## src/rtl/ps2_frame_tx.sv

```systemverilog
// Serial frame transmitter: start, LSB-first data, optional parity, stop on a clock/data pair.
// Words are queued in a small FIFO; a host inhibit aborts the current frame and it is resent whole.
module ps2_frame_tx #(
    parameter int DATA_W       = 8,
    parameter int PARITY       = 1,
    parameter int QUARTER      = 25,
    parameter int DEPTH        = 4,
    parameter int GAP_QUARTERS = 4
) (
    input  logic                     clk,
    input  logic                     reset_n,
    input  logic [DATA_W-1:0]        in_data,
    input  logic                     in_valid,
    output logic                     in_ready,
    input  logic                     inhibit,
    output logic                     ser_clk,
    output logic                     ser_dat,
    output logic                     busy,
    output logic [$clog2(DEPTH):0]   fill,
    output logic                     frame_done,
    output logic                     aborted
);
    localparam int NBITS   = DATA_W + 2 + ((PARITY != 0) ? 1 : 0);
    localparam int AW      = $clog2(DEPTH);
    localparam int GAP_CYC = GAP_QUARTERS * QUARTER;
    localparam int QW      = (QUARTER > 1) ? $clog2(QUARTER) : 1;
    localparam int GW      = (GAP_CYC > 1) ? $clog2(GAP_CYC) : 1;
    localparam int BW      = $clog2(NBITS);

    typedef enum logic [1:0] {IDLE, BIT, GAP} state_t;
    state_t state;

    logic [DATA_W-1:0] mem [DEPTH];
    logic [AW-1:0]     wr_ptr;
    logic [AW-1:0]     rd_ptr;
    logic              push;
    logic              pop;

    logic [NBITS-1:0]  shreg;
    logic [NBITS-1:0]  frame_word;
    logic [1:0]        quarter;
    logic [QW-1:0]     qcnt;
    logic [BW-1:0]     bits_left;
    logic [GW-1:0]     gcnt;
    logic              par_bit;
    logic              q_end;
    logic              last_cycle;

    assign in_ready   = (fill != (AW+1)'(DEPTH)) && reset_n;
    assign push       = in_valid && in_ready;
    assign q_end      = (qcnt == '0);
    // Completion wins over inhibit in the final stop-bit cycle.
    assign last_cycle = (state == BIT) && q_end && (quarter == 2'd3) && (bits_left == '0);
    assign pop        = last_cycle;
    assign busy       = (state != IDLE);

    always_comb begin
        par_bit    = (PARITY == 2) ? ^mem[rd_ptr] : ~^mem[rd_ptr];
        frame_word = '0;
        frame_word[DATA_W:1] = mem[rd_ptr];
        if (PARITY != 0)
            frame_word[NBITS-2] = par_bit;
        frame_word[NBITS-1] = 1'b1;
    end

    always_ff @(posedge clk) begin
        if (!reset_n) begin
            wr_ptr <= '0;
            rd_ptr <= '0;
            fill   <= '0;
        end else begin
            if (push) begin
                mem[wr_ptr] <= in_data;
                wr_ptr      <= wr_ptr + 1'b1;
            end
            if (pop)
                rd_ptr <= rd_ptr + 1'b1;
            case ({push, pop})
                2'b10:   fill <= fill + 1'b1;
                2'b01:   fill <= fill - 1'b1;
                default: ;
            endcase
        end
    end

    always_ff @(posedge clk) begin
        if (!reset_n) begin
            state      <= IDLE;
            ser_clk    <= 1'b1;
            ser_dat    <= 1'b1;
            frame_done <= 1'b0;
            aborted    <= 1'b0;
            quarter    <= 2'd0;
            qcnt       <= '0;
            bits_left  <= '0;
            gcnt       <= '0;
            shreg      <= '0;
        end else begin
            frame_done <= 1'b0;
            aborted    <= 1'b0;
            case (state)
                IDLE: begin
                    if (fill != '0 && !inhibit) begin
                        state     <= BIT;
                        shreg     <= frame_word;
                        quarter   <= 2'd0;
                        qcnt      <= QW'(QUARTER - 1);
                        bits_left <= BW'(NBITS - 1);
                    end
                end
                BIT: begin
                    if (last_cycle) begin
                        state      <= GAP;
                        ser_clk    <= 1'b1;
                        frame_done <= 1'b1;
                        gcnt       <= GW'(GAP_CYC - 1);
                    end else if (inhibit) begin
                        state   <= GAP;
                        ser_clk <= 1'b1;
                        ser_dat <= 1'b1;
                        aborted <= 1'b1;
                        gcnt    <= GW'(GAP_CYC - 1);
                    end else if (!q_end) begin
                        qcnt <= qcnt - 1'b1;
                    end else begin
                        qcnt    <= QW'(QUARTER - 1);
                        quarter <= quarter + 2'd1;
                        // Quarter boundaries: data changes entering q1, clock falls entering q2.
                        case (quarter)
                            2'd0: begin
                                ser_dat <= shreg[0];
                                shreg   <= shreg >> 1;
                            end
                            2'd1: ser_clk <= 1'b0;
                            2'd3: begin
                                ser_clk   <= 1'b1;
                                bits_left <= bits_left - 1'b1;
                            end
                            default: ;
                        endcase
                    end
                end
                GAP: begin
                    if (inhibit)
                        gcnt <= GW'(GAP_CYC - 1);
                    else if (gcnt == '0)
                        state <= IDLE;
                    else
                        gcnt <= gcnt - 1'b1;
                end
                default: state <= IDLE;
            endcase
        end
    end
endmodule

```

## config.mk

```make
export PLATFORM = ihp-sg13g2
export DESIGN_NAME = ps2_frame_tx
export DESIGN_NICKNAME = d
export VERILOG_FILES = /design/src/rtl/ps2_frame_tx.sv
export SDC_FILE = /design/constraint.sdc
export NUM_CORES = 1
export LEC_CHECK = 0
export BUFFER_PORTS_ARGS = -buffer_cell sg13g2_buf_2
export CORE_ASPECT_RATIO = 0.75
export CORE_UTILIZATION = 50
export DETAILED_ROUTE_END_ITERATION = 6
export GPL_TIMING_DRIVEN = 1
export MAX_ROUTING_LAYER = Metal4
export PLACE_DENSITY = 0.69
export SLEW_MARGIN = 20
export SYNTH_ARGS = -nofsm -noshare
export SYNTH_HDL_FRONTEND = slang
export SYNTH_SLANG_ARGS = --single-unit
export TNS_END_PERCENT = 50
```

## constraint.sdc

```tcl
create_clock -name clk -period 1.32 [get_ports clk]
set_clock_uncertainty 0.05 [all_clocks]
set_input_delay 0.264 -clock clk [delete_from_list [all_inputs] [get_ports clk]]
set_output_delay 0.264 -clock clk [all_outputs]
set_load 0.005 [all_outputs]
```

## ihp-sg13g2_excerpts/config.mk

```make
# From ihp-sg13g2/config.mk (excerpt)
# A value set with ?= is a default, which the design's own settings replace.
export DONT_USE_CELLS += \
sg13g2_lgcp_1 \
sg13g2_sighold \
sg13g2_slgcp_1 \
sg13g2_dfrbp_2
export CORE_MARGIN ?= 17.5
export PLACE_DENSITY ?= 0.65
export MIN_ROUTING_LAYER    ?= Metal2
export MAX_ROUTING_LAYER    ?= Metal5
```

## ihp-sg13g2_excerpts/tech.lef

```lef
# From ihp-sg13g2/lef/sg13g2_tech.lef (excerpt)
LAYER Metal2
  TYPE ROUTING ;
  DIRECTION VERTICAL ;
  PITCH 0.48 ;
  WIDTH 0.20 ;
END Metal2
LAYER Metal3
  TYPE ROUTING ;
  DIRECTION HORIZONTAL ;
  PITCH 0.42 ;
  WIDTH 0.20 ;
END Metal3
LAYER Metal4
  TYPE ROUTING ;
  DIRECTION VERTICAL ;
  PITCH 0.48 ;
  WIDTH 0.20 ;
END Metal4
LAYER Metal5
  TYPE ROUTING ;
  DIRECTION HORIZONTAL ;
  PITCH 0.42 ;
  WIDTH 0.20 ;
END Metal5
# From ihp-sg13g2/lef/sg13g2_stdcell.lef (excerpt)
SITE CoreSite
  CLASS CORE ;
  SIZE 0.48 BY 3.78 ;
END CoreSite
```

## ihp-sg13g2_excerpts/setRC.tcl

```tcl
# From ihp-sg13g2/setRC.tcl (excerpt)
# kohm/um and pF/um, for estimates until the routed wires are extracted.
set_layer_rc -layer Metal2 -resistance 2.53519E-03 -capacitance 1.69121E-04
set_layer_rc -layer Metal3 -resistance 1.54329E-03 -capacitance 1.82832E-04
set_layer_rc -layer Metal4 -resistance 6.31424E-04 -capacitance 1.66454E-04
set_layer_rc -layer Metal5 -resistance 6.84051E-04 -capacitance 8.57431E-05
set_wire_rc -signal -resistance 2.07259E-03 -capacitance 1.73072E-04
set_wire_rc -clock -resistance 2.48603E-03 -capacitance 1.44812E-04
```

## ihp-sg13g2_excerpts/cells.lib

```liberty
/* Excerpt of the cell library that the flow read, with its values unchanged. Cells: for some kinds
   of gate, the type with the most instances after synthesis (run 1). It also covers part of the
   worst setup path after layout (run 1). Some of that path's arcs have their delay table, with only
   the index points near the path's slews and loads. The other tables are samples, cut to their
   first index points. Everything else is left out. */
/* ihp-sg13g2/lib/sg13g2_stdcell_typ_1p20V_25C.lib */
library (sg13g2_stdcell_typ_1p20V_25C) {
  delay_model : table_lookup;
  capacitive_load_unit (1,pf);
  leakage_power_unit : "1pW";
  time_unit : "1ns";
  voltage_unit : "1V";
  input_threshold_pct_fall : 50;
  input_threshold_pct_rise : 50;
  nom_temperature : 25;
  nom_voltage : 1.2;
  output_threshold_pct_fall : 50;
  output_threshold_pct_rise : 50;
  slew_lower_threshold_pct_fall : 20;
  slew_lower_threshold_pct_rise : 20;
  slew_upper_threshold_pct_fall : 80;
  slew_upper_threshold_pct_rise : 80;
  operating_conditions (sg13g2_stdcell_typ_1p20V_25C) {
    process : 1;
    temperature : 25;
    voltage : 1.2;
  }
  power_lut_template (POWER_7x7ds1) {
    variable_1 : input_transition_time;
    variable_2 : total_output_net_capacitance;
  }
  lu_table_template (TIMING_DELAY_7x7ds1) {
    variable_1 : input_net_transition;
    variable_2 : total_output_net_capacitance;
  }
  power_lut_template (passive_POWER_7x1ds1) {
    variable_1 : input_transition_time;
  }
  cell (sg13g2_buf_2) {
    area : 9.072;
    pin (X) {
      direction : "output";
      function : "A";
      timing () {
        related_pin : "A";
        timing_sense : positive_unate;
        timing_type : combinational;
        cell_rise (TIMING_DELAY_7x7ds1) {
          index_1 ("0.0966, 0.174");
          index_2 ("0.001, 0.0468");
          values ( \
            "0.0935084, 0.164723", \
            "0.117733, 0.190429" \
          );
        }
      }
    }
    pin (A) {
      direction : "input";
      capacitance : 0.00261926;
    }
  }
  cell (sg13g2_dfrbpq_1) {
    area : 48.9888;
    cell_leakage_power : 510.516;
    pin (Q) {
      direction : "output";
      function : "IQ";
      timing () {
        related_pin : "CLK";
        timing_sense : non_unate;
        timing_type : rising_edge;
        cell_fall (TIMING_DELAY_7x7ds1) {
          index_1 ("0.0186, 0.0966, 0.174");
          index_2 ("0.001, 0.0234, 0.039");
          values ( \
            "0.154285, 0.209118, 0.243731", \
            "0.191894, 0.246853, 0.281603", \
            "0.217177, 0.272107, 0.306819" \
          );
        }
      }
    }
    pin (CLK) {
      direction : "input";
      capacitance : 0.00276968;
      internal_power () {
        rise_power (passive_POWER_7x1ds1) {
          index_1 ("0.0186, 0.0966");
          values ( \
            "0.0110468, 0.0106605" \
          );
        }
      }
    }
    pin (D) {
      direction : "input";
      capacitance : 0.00141962;
    }
    pin (RESET_B) {
      direction : "input";
      capacitance : 0.00508666;
    }
    ff (IQ,IQN) {
      clear : "RESET_B'";
      clocked_on : "CLK";
      next_state : "D";
    }
  }
  cell (sg13g2_mux2_1) {
    area : 18.144;
    cell_leakage_power : 246.339;
    pin (X) {
      direction : "output";
      function : "(!S*A0)+(S*A1)";
      internal_power () {
        related_pin : "S";
        rise_power (POWER_7x7ds1) {
          index_1 ("0.0186, 0.0966");
          index_2 ("0.001, 0.0234");
          values ( \
            "0.00907677, 0.00945737", \
            "0.00898543, 0.00934673" \
          );
        }
      }
    }
    pin (A0) {
      direction : "input";
      capacitance : 0.00278055;
    }
    pin (A1) {
      direction : "input";
      capacitance : 0.00288461;
    }
    pin (S) {
      direction : "input";
      capacitance : 0.00505031;
    }
  }
  cell (sg13g2_nand2_1) {
    area : 7.2576;
    cell_leakage_power : 81.2456;
    pin (Y) {
      direction : "output";
      function : "!(A*B)";
    }
    pin (A) {
      direction : "input";
      capacitance : 0.00288593;
    }
    pin (B) {
      direction : "input";
      capacitance : 0.00297812;
    }
  }
  cell (sg13g2_nor2_1) {
    area : 7.2576;
    cell_leakage_power : 82.9235;
    pin (Y) {
      direction : "output";
      function : "!(A+B)";
    }
    pin (A) {
      direction : "input";
      capacitance : 0.00304068;
    }
    pin (B) {
      direction : "input";
      capacitance : 0.00291906;
    }
  }
  cell (sg13g2_o21ai_1) {
    area : 9.072;
    pin (Y) {
      direction : "output";
      function : "!((A1+A2)*B1)";
      timing () {
        related_pin : "A2";
        timing_sense : negative_unate;
        timing_type : combinational;
        cell_fall (TIMING_DELAY_7x7ds1) {
          index_1 ("0.0186, 0.0966");
          index_2 ("0.001, 0.0234");
          values ( \
            "0.0393224, 0.133673", \
            "0.0625656, 0.168741" \
          );
        }
      }
    }
    pin (A1) {
      direction : "input";
      capacitance : 0.00337155;
    }
    pin (A2) {
      direction : "input";
      capacitance : 0.0033406;
    }
    pin (B1) {
      direction : "input";
      capacitance : 0.00320963;
    }
  }
  cell (sg13g2_or3_2) {
    area : 14.5152;
    pin (X) {
      direction : "output";
      function : "(A+B+C)";
      timing () {
        related_pin : "B";
        timing_sense : positive_unate;
        timing_type : combinational;
        cell_fall (TIMING_DELAY_7x7ds1) {
          index_1 ("0.0186, 0.0966, 0.174");
          index_2 ("0.001, 0.0468");
          values ( \
            "0.162252, 0.253196", \
            "0.19095, 0.282222", \
            "0.214567, 0.306466" \
          );
        }
      }
    }
    pin (A) {
      direction : "input";
      capacitance : 0.00258569;
    }
    pin (B) {
      direction : "input";
      capacitance : 0.00252154;
    }
    pin (C) {
      direction : "input";
      capacitance : 0.00239671;
    }
  }
}
```

Word-level counts from Yosys, hierarchy flattened
Memories as Yosys holds them, arrays and structs flattened. A register that Yosys moved wholly into a read port is not among the register bits.
Index checks and enable logic that the tools add are counted.
W data, S select, Z words.
- flip-flop bits (word level): 42
- memories: 1
- output and inout bits: 9
- memory bits (writable): 32
- memory list (memory ; words ; bits a word ; rd ports ; clocked after memory_dff ; wr ports ; RTL line ; RTL):
    mem ; 4 ; 8 ; 1 ; 1 ; 1 ; 33 ; logic [DATA_W-1:0] mem [DEPTH];
- bitwise operators: 3
- mux-type cells: 48
- $add $sub $neg: 8
- eq/ne operators: 17
- reduce and logical (&&, ||, !) cells: 32
- operators with widths (cell ; number):
    $mux W11 ; 5
    $mux W7 ; 4
    $mux W2 ; 11
    $pmux W11 S2 ; 1
    $mux W4 ; 5
    $mux W5 ; 4
    $pmux W7 S2 ; 1
    $ne A2 B2 Y1 const B ; 6
    $reduce_and A4 Y1 ; 3
    $reduce_and A6 Y1 ; 2
    $reduce_bool A2 Y1 ; 6
    $mux W1 ; 11
    $pmux W5 S2 ; 1
    $ne A3 B3 Y1 const B ; 3
    $pmux W4 S2 ; 1
    $reduce_xnor A8 Y1 ; 1
    $logic_not A7 Y1 ; 1
    $sub A7 B1 Y7 const B ; 1
    $add A2 B1 Y2 const B ; 3
    $eq A2 B1 Y1 const B ; 3
    $eq A2 B2 Y1 const B ; 3
    $logic_and A1 B1 Y1 ; 6
    $pmux W2 S3 ; 1
    $pmux W3 S2 ; 1
    18 further kinds ; 24

Longest topological paths before layout
Gate-level depths: netlist (run 1).
- depth in word-level cells: 6
- gate-level depth with buffers: 8
- gate-level depth less buffers: 6

Worst setup path after synthesis (run 1)
No wires, ideal clock.
- kind: input-to-reg
- start: in inhibit
- end: reg shreg[2]
- setup slack: 0.093 ns
- buffers on the path: 2
- stages: 7
- data arrival time: 1.048 ns
- path through: buf_1 -> nor3_1 -> a21o_2 -> nand3_1 -> buf_2 -> nor2b_1 -> nor3_1
- word-level cells in the longest chain between the ends: 4
- elaborated cells between the ends (all ways): 5
- RTL lines (item ; RTL line ; RTL):
    from (decl) ; 15 ; input logic inhibit,
    $logic_not A1 Y1 ; 103 ; if (fill != '0 && !inhibit) begin
    $logic_and A1 B1 Y1 ; 103 ;
    $ne A2 B2 Y1 (no source line) ; n/a ;
    $reduce_and A6 Y1 (no source line) (*) ; n/a ;
    to (signal assigned) ; 105 ; shreg <= frame_word;
    to (signal assigned) ; 132 ; shreg <= shreg >> 1;
    to (decl) ; 39 ; logic [NBITS-1:0] shreg;
Every way passes the cells marked *; elsewhere a longest branch is shown, timed or not.
A chain may end at the register's enable or synchronous reset.

Final worst setup path (run 1)
- start: reg bits_left[2]
- end: reg gcnt[2]
- word-level cells in the longest chain between the ends: 4
- elaborated cells between the ends (all ways): 6
- RTL lines (item ; RTL line ; RTL):
    from (decl) ; 43 ; logic [BW-1:0] bits_left;
    from (signal assigned) ; 108 ; bits_left <= BW'(NBITS - 1);
    from (signal assigned) ; 137 ; bits_left <= bits_left - 1'b1;
    $logic_not A4 Y1 (*) ; 53 ; assign last_cycle = (state == BIT) && q_end && (quarter == 2'd3) && (bits_left == '0);
    $logic_and A1 B1 Y1 (*) ; 53 ;
    $ne A3 B3 Y1 (no source line) / $mux W7 (equally long branches) ; n/a ;
    $reduce_and A3 Y1 (no source line) / $pmux W7 S2 (equally long branches) ; n/a ;
    to (signal assigned) ; 116 ; gcnt <= GW'(GAP_CYC - 1);
    to (signal assigned) ; 122 ; gcnt <= GW'(GAP_CYC - 1);
    to (signal assigned) ; 145 ; gcnt <= GW'(GAP_CYC - 1);
    to (decl) ; 44 ; logic [GW-1:0] gcnt;
Marks and branches as above.

Cells and area after synthesis (run 1), for the excerpt's cell types
- cells by type (cell ; number ; area (sq um)):
    dfrbpq_1 ; 76 ; 3723.1
    mux2_1 ; 42 ; 762.0
    nor2_1 ; 39 ; 283.0
    nand2_1 ; 20 ; 145.2
    o21ai_1 ; 18 ; 163.3
    buf_2 ; 5 ; 45.4
    or3_2 ; 2 ; 29.0
    types not in the excerpt (32) ; 139 ; 1712.6
    all cells ; 341 ; 6863.7

Cell delays on the worst setup path of the routed design (run 1)
With extracted wires. A load is pins plus wire; the timer also models wire resistance, so a delay can differ from the table's value at that load.
- kind: reg-to-reg
- launch clock arrival: 0.3339 ns
- arcs (cell ; timing arc ; edge in and out ; input wire delay (ns) ; slew at the input (ns) ; load (pF) ; arc delay (ns) ; output arrival (ns)):
    dfrbpq_1 ; CLK -> Q ; rise -> fall ; 0.0000 ; 0.0351 ; 0.0135 ; 0.1927 ; 0.5266
    or3_2 ; B -> X ; fall -> fall ; 0.0002 ; 0.0496 ; 0.0223 ; 0.2159 ; 0.7428
    nor4_2 ; B -> Y ; fall -> rise ; 0.0003 ; 0.0698 ; 0.0064 ; 0.1555 ; 0.8986
    buf_2 ; A -> X ; rise -> rise ; 0.0001 ; 0.1258 ; 0.0338 ; 0.1536 ; 1.0522
    o21ai_1 ; A2 -> Y ; rise -> fall ; 0.0004 ; 0.0797 ; 0.0121 ; 0.1088 ; 1.1615
    a21o_1 ; A1 -> X ; fall -> fall ; 0.0001 ; 0.1127 ; 0.0177 ; 0.1741 ; 1.3357
    a22oi_1 ; A2 -> Y ; fall -> rise ; 0.0001 ; 0.0707 ; 0.0045 ; 0.1022 ; 1.4380
    nor2_1 ; B -> Y ; rise -> fall ; 0.0000 ; 0.0783 ; 0.0022 ; 0.0421 ; 1.4802
- data arrival time: 1.4802 ns
- required time: 1.4826 ns
- setup slack: 0.0024 ns

==> impl_metrics.ini, run 1 <==
[status]
status = finished with violations
violations = max-fanout violations

[cts]
numCtsBuffers = 17
cts_max_level = 4
clock_sinks = 76
cts_buffer_depth = 2
path_clk_slew_ns = 0.04
cts_hold_buf = 0
root_buffer = buf_4
insertion_delay_ns = 0.34
cts_tree = done

[layout]
fin_area_um2 = 8520
finalNonFillerCells = 504
diodes = 0
drive_gt1_share_pct = 16.9
synthToLayoutAreaGrowth_pct = 24.1
fin_nets = 514

[pwr]
seqPwrFrac_pct = 61.4
switching_share_pct = 18.1
power_uw = 5840
p_leak_uw = 0.346
power_per_cell_area_nw_per_um2 = 685
vdd_drop_max_mv = 9.10
pwr-share-clk_pct = 26.4
switchingPower_uw = 1060
p_int_uw = 4780
p_comb_share_pct = 12.2

[logic_synthesis]
synth_ff_type = dfrbpq_1
yosysWarnings = 1
yosysSeqAreaShare_pct = 54.2
syn-cell-area_um2 = 6860
synth-seq-cells = 76
synthCells = 341
synth_area_per_cell_um2 = 20.1
yosysUniqueCellTypes = 39

[critical_path]
slowest_delay_ns = 0.22
critPathTopFamily = simple AND/OR/NAND/NOR gates
path_cells = or3_2 > nor4_2 > buf_2 > o21ai_1 > a21o_1 > a22oi_1 > nor2_1
reg2regPathDepth = 7
critical_path_class = reg -> reg
worstPathMaxFanout = 6
cp_num_buf_inv = 1
worst_ep_arrival_time_ns = 1.48
r2r_slack_ns = 0.002
crit_path_start_kind = register
required_ns = 1.48
reg2reg_to = gcnt[2]
crit_slowest_cell = or3_2
endpoint_kind = register
reg2reg_from = bits_left[2]

[placement]
place_area_um2 = 7840
placed_cells = 467
gp_congestion = 0.578
port_buffers = 20
place_ws_ns = -0.00816
dp_hpwl_um = 8090

[sta]
max_freq_mhz = 759
fin_crit_ns = 1.32
drv_fanout = 1
min_period_over_period_pct = 99.8
worst_hold_slack_ns = 0.0892
tightestPinTransition_ns = 0.286
finalSetupViolations = 0
slew_headroom_pct = 88.6
hold_viol = 0
slew_viol_final = 0
rsz0062_at_grt = true
setup_ws_ns = 0.00240

[route]
ant_nets = 0
via_per_inst = 5.71
dr.pass1.iters = 4
drc = 0
num_vias = 2878
detail_route.wirelength_um = 11500
wl_per_cell_um = 22.9
drt-initial-drc-count = 150

[floorplan]
die_area_um2 = 23200
die_h_um = 136
tap-cell-count = 0
die_w_um = 170
coreArea_um2 = 13300
rows = 26
io_pins = 21
start_util_pct = 51.8

[run]
max_cap_violations = 0

[hold_path]
hp-start = in_data[4]
whs_path_depth = 2
hold_class = in -> reg
holdPathEnd = mem[3][4]

[grt]
antenna_found_initial = 0
grt_pass1_vias = 3024
grt_start_max_net_pins = 17
track_usage_pct = 9.72
grt_pass1_wl_um = 18000
grt-ovfl-total = 0
## registers in the layout, summed over array words and instances, names as in the netlist, 3 cells and up, named ones only
register and flops:
mem 32, bits_left 4, fill 3, gcnt 7
shreg 11, qcnt 5
## per-stage QoR
| step | utilization, % | setup TNS (ns) |
|---|---|---|
| floorplan | - | 0 |
| global placement | 59.1 | -0.00989 |
| detailed placement | 59.1 | -0.00816 |
| CTS | 62.4 | 0 |
| global route | 64.3 | -1.20 |
| finish | 64.3 | 0 |
## cell usage after synthesis, types with 2 or more instances
| master | count | area, um2 |
|---|---|---|
| or3_1 | 3 | 38.1 |
| a21oi_1 | 18 | 163 |
| nand3b_1 | 3 | 38.1 |
| nor3_2 | 2 | 32.7 |
| xnor2_1 | 13 | 189 |
| inv_1 | 5 | 27.2 |
| buf_8 | 2 | 47.2 |
| a221oi_1 | 3 | 43.5 |
| mux4_1 | 8 | 305 |
| or4_1 | 3 | 43.5 |
| nor4_1 | 4 | 43.5 |
| dfrbpq_1 | 76 | 3720 |
| xor2_1 | 3 | 43.5 |
| buf_1 | 9 | 65.3 |
| o21ai_1 | 18 | 163 |
| a21o_1 | 2 | 25.4 |
| nand3_1 | 8 | 72.6 |
| buf_2 | 5 | 45.4 |
| nor2_1 | 39 | 283 |
| nand2_2 | 2 | 21.8 |
| or2_1 | 4 | 36.3 |
| mux2_1 | 42 | 762 |
| a22oi_1 | 5 | 54.2 |
| nor2b_1 | 9 | 81.6 |
| or3_2 | 2 | 29.0 |
| nor3_1 | 16 | 145 |
| nand2_1 | 20 | 145 |
| nand2b_1 | 6 | 54.4 |
## logic make-up (layout without fill, tap and decap cells)
kind of cell    Yosys count  count (layout)  share of synthesized area (%)
compound gates           48              48                           6.98
xor+xnor                 16              16                           3.38
buf+inv                  22             110                           2.91
flops                    76              76                           54.2
mux                      50              50                           15.5
other cells               1              76                          0.106
simple gates            128             128                           16.8
## worst max path at each step
stage	from	cells past startpoint	slack [ns]	endpoint
3_5_place_dp	inhibit	7	-0.008	shreg[5]
6_report	bits_left[2]	7	0.002	gcnt[2]
3_3_place_gp	inhibit	7	-0.006	shreg[5]
2_1_floorplan	inhibit	7	0.09	shreg[2]
5_1_grt	qcnt[2]	7	-0.10	gcnt[5]
4_1_cts	qcnt[3]	7	0.002	fill[2]
## area by class of cell
| cell class | count | area [um2] |
|---|---|---|
| Clock inverter | 4 | 21.8 |
| Tie cell | 76 | 552 |
| Sequential cell | 76 | 3730 |
| Fill cell | 649 | 4740 |
| Multi-Input combinational cell | 242 | 3050 |
| Inverter | 5 | 27.2 |
| Clock buffer | 17 | 392 |
| Timing Repair Buffer | 84 | 744 |
## timing repair
action	CTS	global route
resized for setup	1	27
setup buffers	1	15
pin swaps	0	22
setup endpoints to repair	4	41
## power groups by stage
stage,sequential [uW],clock (uW),combinational [uW]
finish,3580,1540,712
global route,3600,1670,794
detailed placement,3610,0,657
floorplan,3570,0,509
CTS,3580,1580,665
global placement,3600,0,642
## worst reg2reg max path: stages, from the launching register on
cell and delay (ns):
dfrbpq_1 0.19, or3_2 0.22, nor4_2 0.16, buf_2 0.15, o21ai_1 0.11, a21o_1 0.17, a22oi_1 0.10, nor2_1 0.04
## layer usage
metal	wire, um	global-route usage [%]
Metal2	5770	16.1
Metal3	5440	12.2
Metal4	326	0
Metal5	0	-
## cells in the final DEF, fill, tap and decap left out, types with 13 or more instances in the layout
cell type,n
tiehi,76
dfrbpq_1,70
buf_1,52
mux2_1,42
nor2_1,36
buf_2,27
nand2_1,20
o21ai_1,18
buf_8,18
a21oi_1,14
xnor2_1,13
(Power assumes the default switching activity.)
==> run 2: changes to the inputs <==
Settings changed: MAX_ROUTING_LAYER Metal4 to unset, SETUP_SLACK_MARGIN set to 0.05.
==> run 2 against run 1 <==
Net effect:
- the flow finishes with violations (max-fanout violations, negative setup slack)
- register-to-register slack worse by 0.06 ns
- core utilization is 1.2 points higher
- final area is 1.9% higher
- wire length is 0.70% higher
- maximum frequency is 4.4% lower
- first-iteration DRC count is 2.0% higher
- combinational power is 5.6% higher
- sequential power hardly changed
- sequential cell count stayed put
==> impl_metrics.ini, run 2 (same netlist as run 1, synthesis figures left out) <==
[pwr]
p_comb_share_pct = 12.8
power_per_cell_area_nw_per_um2 = 678
pwr-share-clk_pct = 26.2
power_uw = 5890
vdd_drop_max_mv = 9.52
switchingPower_uw = 1080
p_leak_uw = 0.341
seqPwrFrac_pct = 61.0
switching_share_pct = 18.3
p_int_uw = 4810

[floorplan]
die_w_um = 170
rows = 26
start_util_pct = 51.8
coreArea_um2 = 13300
tap-cell-count = 0
die_h_um = 136
die_area_um2 = 23200
io_pins = 21

[route]
detail_route.wirelength_um = 11600
drc = 0
wl_metal2_um = 5840
num_vias = 2899
ant_nets = 0
via_per_inst = 5.70
wl_metal4_um = 359
wl_per_cell_um = 22.8
wl_metal3_um = 5420
drt-initial-drc-count = 153
dr.pass1.iters = 4

[placement]
gp_congestion = 0.470
place_ws_ns = -0.00816
placed_cells = 467
port_buffers = 20
dp_hpwl_um = 8090

[critical_path]
crit_cells = 6
worst_ep_arrival_time_ns = 1.53
worstPathMaxFanout = 6
r2r_slack_ns = -0.06
path_cells = nor4_2 > nand2b_1 > o21ai_1 > nand2_2 > or3_2 > a21oi_1
slowest_delay_ns = 0.21
crit_path_start_kind = register
crit_slowest_cell = o21ai_1
required_ns = 1.47
cp_num_buf_inv = 0
reg2regPathDepth = 6
critPathTopFamily = simple AND/OR/NAND/NOR gates
critical_path_class = reg -> reg
endpoint_kind = register

[grt]
grt_pass1_vias = 3013
antenna_found_initial = 0
grt-ovfl-total = 0
grt_pass1_wl_um = 18000
track_usage_pct = 7.03
grt_start_max_net_pins = 17

[layout]
layout_common_cells = tiehi (76), dfrbpq_1 (65), buf_1 (54), mux2_1 (42), nor2_1 (31)
synthToLayoutAreaGrowth_pct = 26.4
regMostFlops = mem
layout_commonest_cell = tiehi
reg_top3 = mem: 32 flops, shreg: 11 flops, gcnt: 7 flops
finalNonFillerCells = 509
drive_gt1_share_pct = 22.2
fin_util_pct = 65.5
largest_reg_flops = 32
fin_nets = 519
diodes = 0

[status]
status = finished with violations
violations = max-fanout violations, negative setup slack

[sta]
min_period_over_period_pct = 104
max_freq_mhz = 726
tightestPinTransition_ns = 0.288
rsz0062_at_grt = true
setup_ws_ns = -0.0576
hold_viol = 0
finalSetupViolations = 1
drv_fanout = 1
fin_crit_ns = 1.38
slew_headroom_pct = 88.5
slew_viol_final = 0
final.setup.tns_ns = -0.0576

[cts]
clock_sinks = 76
path_clk_slew_ns = 0.04
cts_buffer_depth = 2
insertion_delay_ns = 0.34
numCtsBuffers = 17
root_buffer = buf_4
cts_hold_buf = 0
cts_tree = done
cts_max_level = 4

[hold_path]
whs_path_depth = 2
hold_class = in -> reg

[run]
max_cap_violations = 0
run 2: changes by cell type in the layout (fill, tap and decap cells not counted), sizes merged:
cell and change:
buf +5
run 2: per-layer routing:
metal	share of wire, %	track usage, %	vias to the layer above
Metal5	0	0	-
Metal3	47	12.3	66
Metal1	-	-	1533
Metal4	3.1	0	0
Metal2	50	16.2	1300
run 2: power by group through the flow:
stage               clock, uW  combinational, uW  sequential [uW]
floorplan                   0                509             3570
global placement            0                642             3600
detailed placement          0                657             3610
CTS                      1580                672             3580
global route             1670                836             3610
finish                   1540                752             3590
run 2: path summary, 6_finish.rpt:
path / start / end
setup reg to reg: qcnt[1] / bits_left[0]
hold reg to reg: shreg[8] / shreg[8]
hold / removal: in_data[4] / mem[3][4]
setup / recovery: qcnt[1] / bits_left[0]
run 2: layout make-up:
type	instances	area, um2
clock buffer	17	392
clock inverter	4	21.8
multi-input combinational	242	3140
tie	76	552
inverter	5	27.2
timing repair buffer	89	797
sequential	76	3740
fill	629	4580
run 2: what timing repair did:
item / 4_1_cts / 5_1_grt
setup buffers: 5 / 16
pin swaps: 5 / 33
endpoints found under the setup margin: 17 / 60
resized for setup: 5 / 53
run 2: stage by stage:
| stage | hold slack [ns] | cell area (um2) |
|---|---|---|
| floorplan | 0.221 | 7410 |
| global placement | 0.230 | 7840 |
| detailed placement | 0.236 | 7840 |
| CTS | 0.0739 | 8320 |
| global route | 0.0553 | 8680 |
| finish | 0.0877 | 8680 |
==> run 3: changes to the inputs <==
Settings changed: CORE_MARGIN set to 35.
==> run 3 against run 2 <==
Net effect:
- the run still ends with max-fanout violations, negative setup slack unresolved
- wire length up 2.5%
- final cell count up 0.20%
- via count down 1.4%
- maximum frequency up 2.1%
- final area down 0.46%
- combinational power about the same
- clock power about the same
- die area up 51%
- global-route usage down 2.4 points
- total power down 0.32%
- sequential share of layout area up 0.14 points
- critical path type unchanged
- highest routed layer is now Metal5
==> impl_metrics.ini, run 3 (same netlist as run 1, synthesis figures left out) <==
[critical_path]
reg2reg_to = fill[1]
critPathTopFamily = simple AND/OR/NAND/NOR gates
crit_path_start_kind = register
cp_num_buf_inv = 1
required_ns = 1.48
crit_slowest_cell = or4_1
reg2regPathDepth = 7
worst_ep_arrival_time_ns = 1.51
path_cells = or4_1 > buf_1 > or4_1 > nor3_2 > mux2_1 > xnor2_1 > nor2_1
reg2reg_from = qcnt[3]
r2r_slack_ns = -0.03
crit_top_cell = or4_1
endpoint_kind = register
worstPathMaxFanout = 4
critical_path_class = reg -> reg
slowest_delay_ns = 0.25

[layout]
n_fill_cell = 656
fin_util_pct = 65.2
largest_reg_flops = 32
regMostFlops = mem
drive_gt1_share_pct = 20.0
layout_common_cells = tiehi (76), dfrbpq_1 (68), buf_1 (53), mux2_1 (42), nor2_1 (35)
fin_area_um2 = 8640
synthToLayoutAreaGrowth_pct = 25.8
layout_commonest_cell = tiehi
fin_nets = 520
reg_top3 = mem: 32 flops, shreg: 11 flops, gcnt: 7 flops
diodes = 0

[pwr]
switchingPower_uw = 1060
power_uw = 5870
p_int_uw = 4810
pwr-share-clk_pct = 26.0
p_comb_share_pct = 12.9
power_per_cell_area_nw_per_um2 = 679
seqPwrFrac_pct = 61.2
vdd_drop_max_mv = 19.1
p_leak_uw = 0.337
switching_share_pct = 18.1

[hold_path]
hp-start = in_data[4]
whs_path_depth = 2
hold_class = in -> reg
holdPathEnd = mem[1][4]

[grt]
grt_pass1_vias = 3025
grt_start_max_net_pins = 17
antenna_found_initial = 0
grt_pass1_wl_um = 18800
track_usage_pct = 4.62
grt-ovfl-total = 0

[route]
num_vias = 2859
ant_nets = 0
detail_route.wirelength_um = 11900
drt-initial-drc-count = 133
via_per_inst = 5.61
wl_per_cell_um = 23.3
dr.pass1.iters = 4
drc = 0

[sta]
setup_ws_ns = -0.0296
drv_fanout = 1
min_period_over_period_pct = 102
rsz0062_at_grt = true
max_freq_mhz = 741
hold_viol = 0
worst_hold_slack_ns = 0.0935
slew_headroom_pct = 88.7
slew_viol_final = 0
tightestPinTransition_ns = 0.283
finalSetupViolations = 6
fin_crit_ns = 1.35

[floorplan]
die_w_um = 205
die_area_um2 = 35200
io_pins = 21
rows = 26
tap-cell-count = 0
coreArea_um2 = 13300
die_h_um = 171
start_util_pct = 51.8

[cts]
insertion_delay_ns = 0.33
path_clk_slew_ns = 0.03
root_buffer = buf_4
numCtsBuffers = 17
clock_sinks = 76
cts_buffer_depth = 2
cts_max_level = 4
cts_tree = done

[status]
violations = max-fanout violations, negative setup slack
status = finished with violations

[run]
max_cap_violations = 0

[placement]
place_ws_ns = 0.00479
dp_hpwl_um = 8920
gp_congestion = 0.476
port_buffers = 20
place_area_um2 = 7850
-- run 3: cell types whose count changed in the layout (fill, tap and decap cells not counted), moves of 2 or more --
cell / change
nor3_2: -2
nor2_1: +4
nor3_1: +2
buf_2: +3
buf_4: -2
dfrbpq_1: +3
a21oi_2: -3
nor2_2: -4
a21oi_1: +3
dfrbpq_2: -3
-- run 3: worst max-delay path by stage --
stage                  from           end  slack [ns]  cells after the start
3_3_place_gp   bits_left[0]       fill[1]        0.05                      6
4_1_cts        bits_left[2]       gcnt[2]        0.02                      7
6_report            qcnt[3]       fill[1]       -0.03                      7
3_5_place_dp        inhibit      shreg[4]       0.005                      7
2_1_floorplan       inhibit      shreg[2]        0.09                      7
5_1_grt             qcnt[3]  bits_left[0]        -0.1                      7
-- run 3: final cells by class --
type	count	area, um2	share of cell area, %
Clock inverter	4	21.8	0.252
Multi-Input combinational cell	242	3100	35.8
Sequential cell	76	3740	43.3
Inverter	5	27.2	0.315
Tie cell	76	552	6.39
Timing Repair Buffer	90	811	9.39
Clock buffer	17	392	4.54
-- run 3: routing by layer --
metal	vias up	global-route usage [%]	wire length (um)
Metal1	1529	-	-
Metal2	1263	10.8	6100
Metal3	65	7.93	5520
Metal4	2	0	266
Metal5	-	0	14
-- run 3: power groups by stage --
stage          registers [uW]  clock network, uW  logic (uW)
6_report                 3590               1520         755
2_1_floorplan            3570                  0         509
3_5_place_dp             3610                  0         667
4_1_cts                  3580               1550         697
5_1_grt                  3610               1640         829
3_3_place_gp             3610                  0         648
-- run 3: repair_timing --
item,CTS,global route
hold buffers,0,0
pin swaps,10,28
setup endpoints to repair,22,46
cloned,0,0
endpoints found under the hold margin,0,0
gates resized for setup,12,34
setup buffers,11,12
-- run 3: per-stage QoR --
| step | instances | TNS [ns] |
|---|---|---|
| after floorplan | 416 | 0 |
| after global placement | 467 | 0 |
| after detailed placement | 467 | 0 |
| after CTS | 499 | 0 |
| after global routing | 510 | -1.43 |
| final | 510 | -0.0892 |
-- run 3: worst register-to-register path, stage delays in order (launching register included) --
cell and delay, ns:
dfrbpq_2 0.19, or4_1 0.25, buf_1 0.10, or4_1 0.23, nor3_2 0.13, mux2_1 0.13, xnor2_1 0.07, nor2_1 0.07
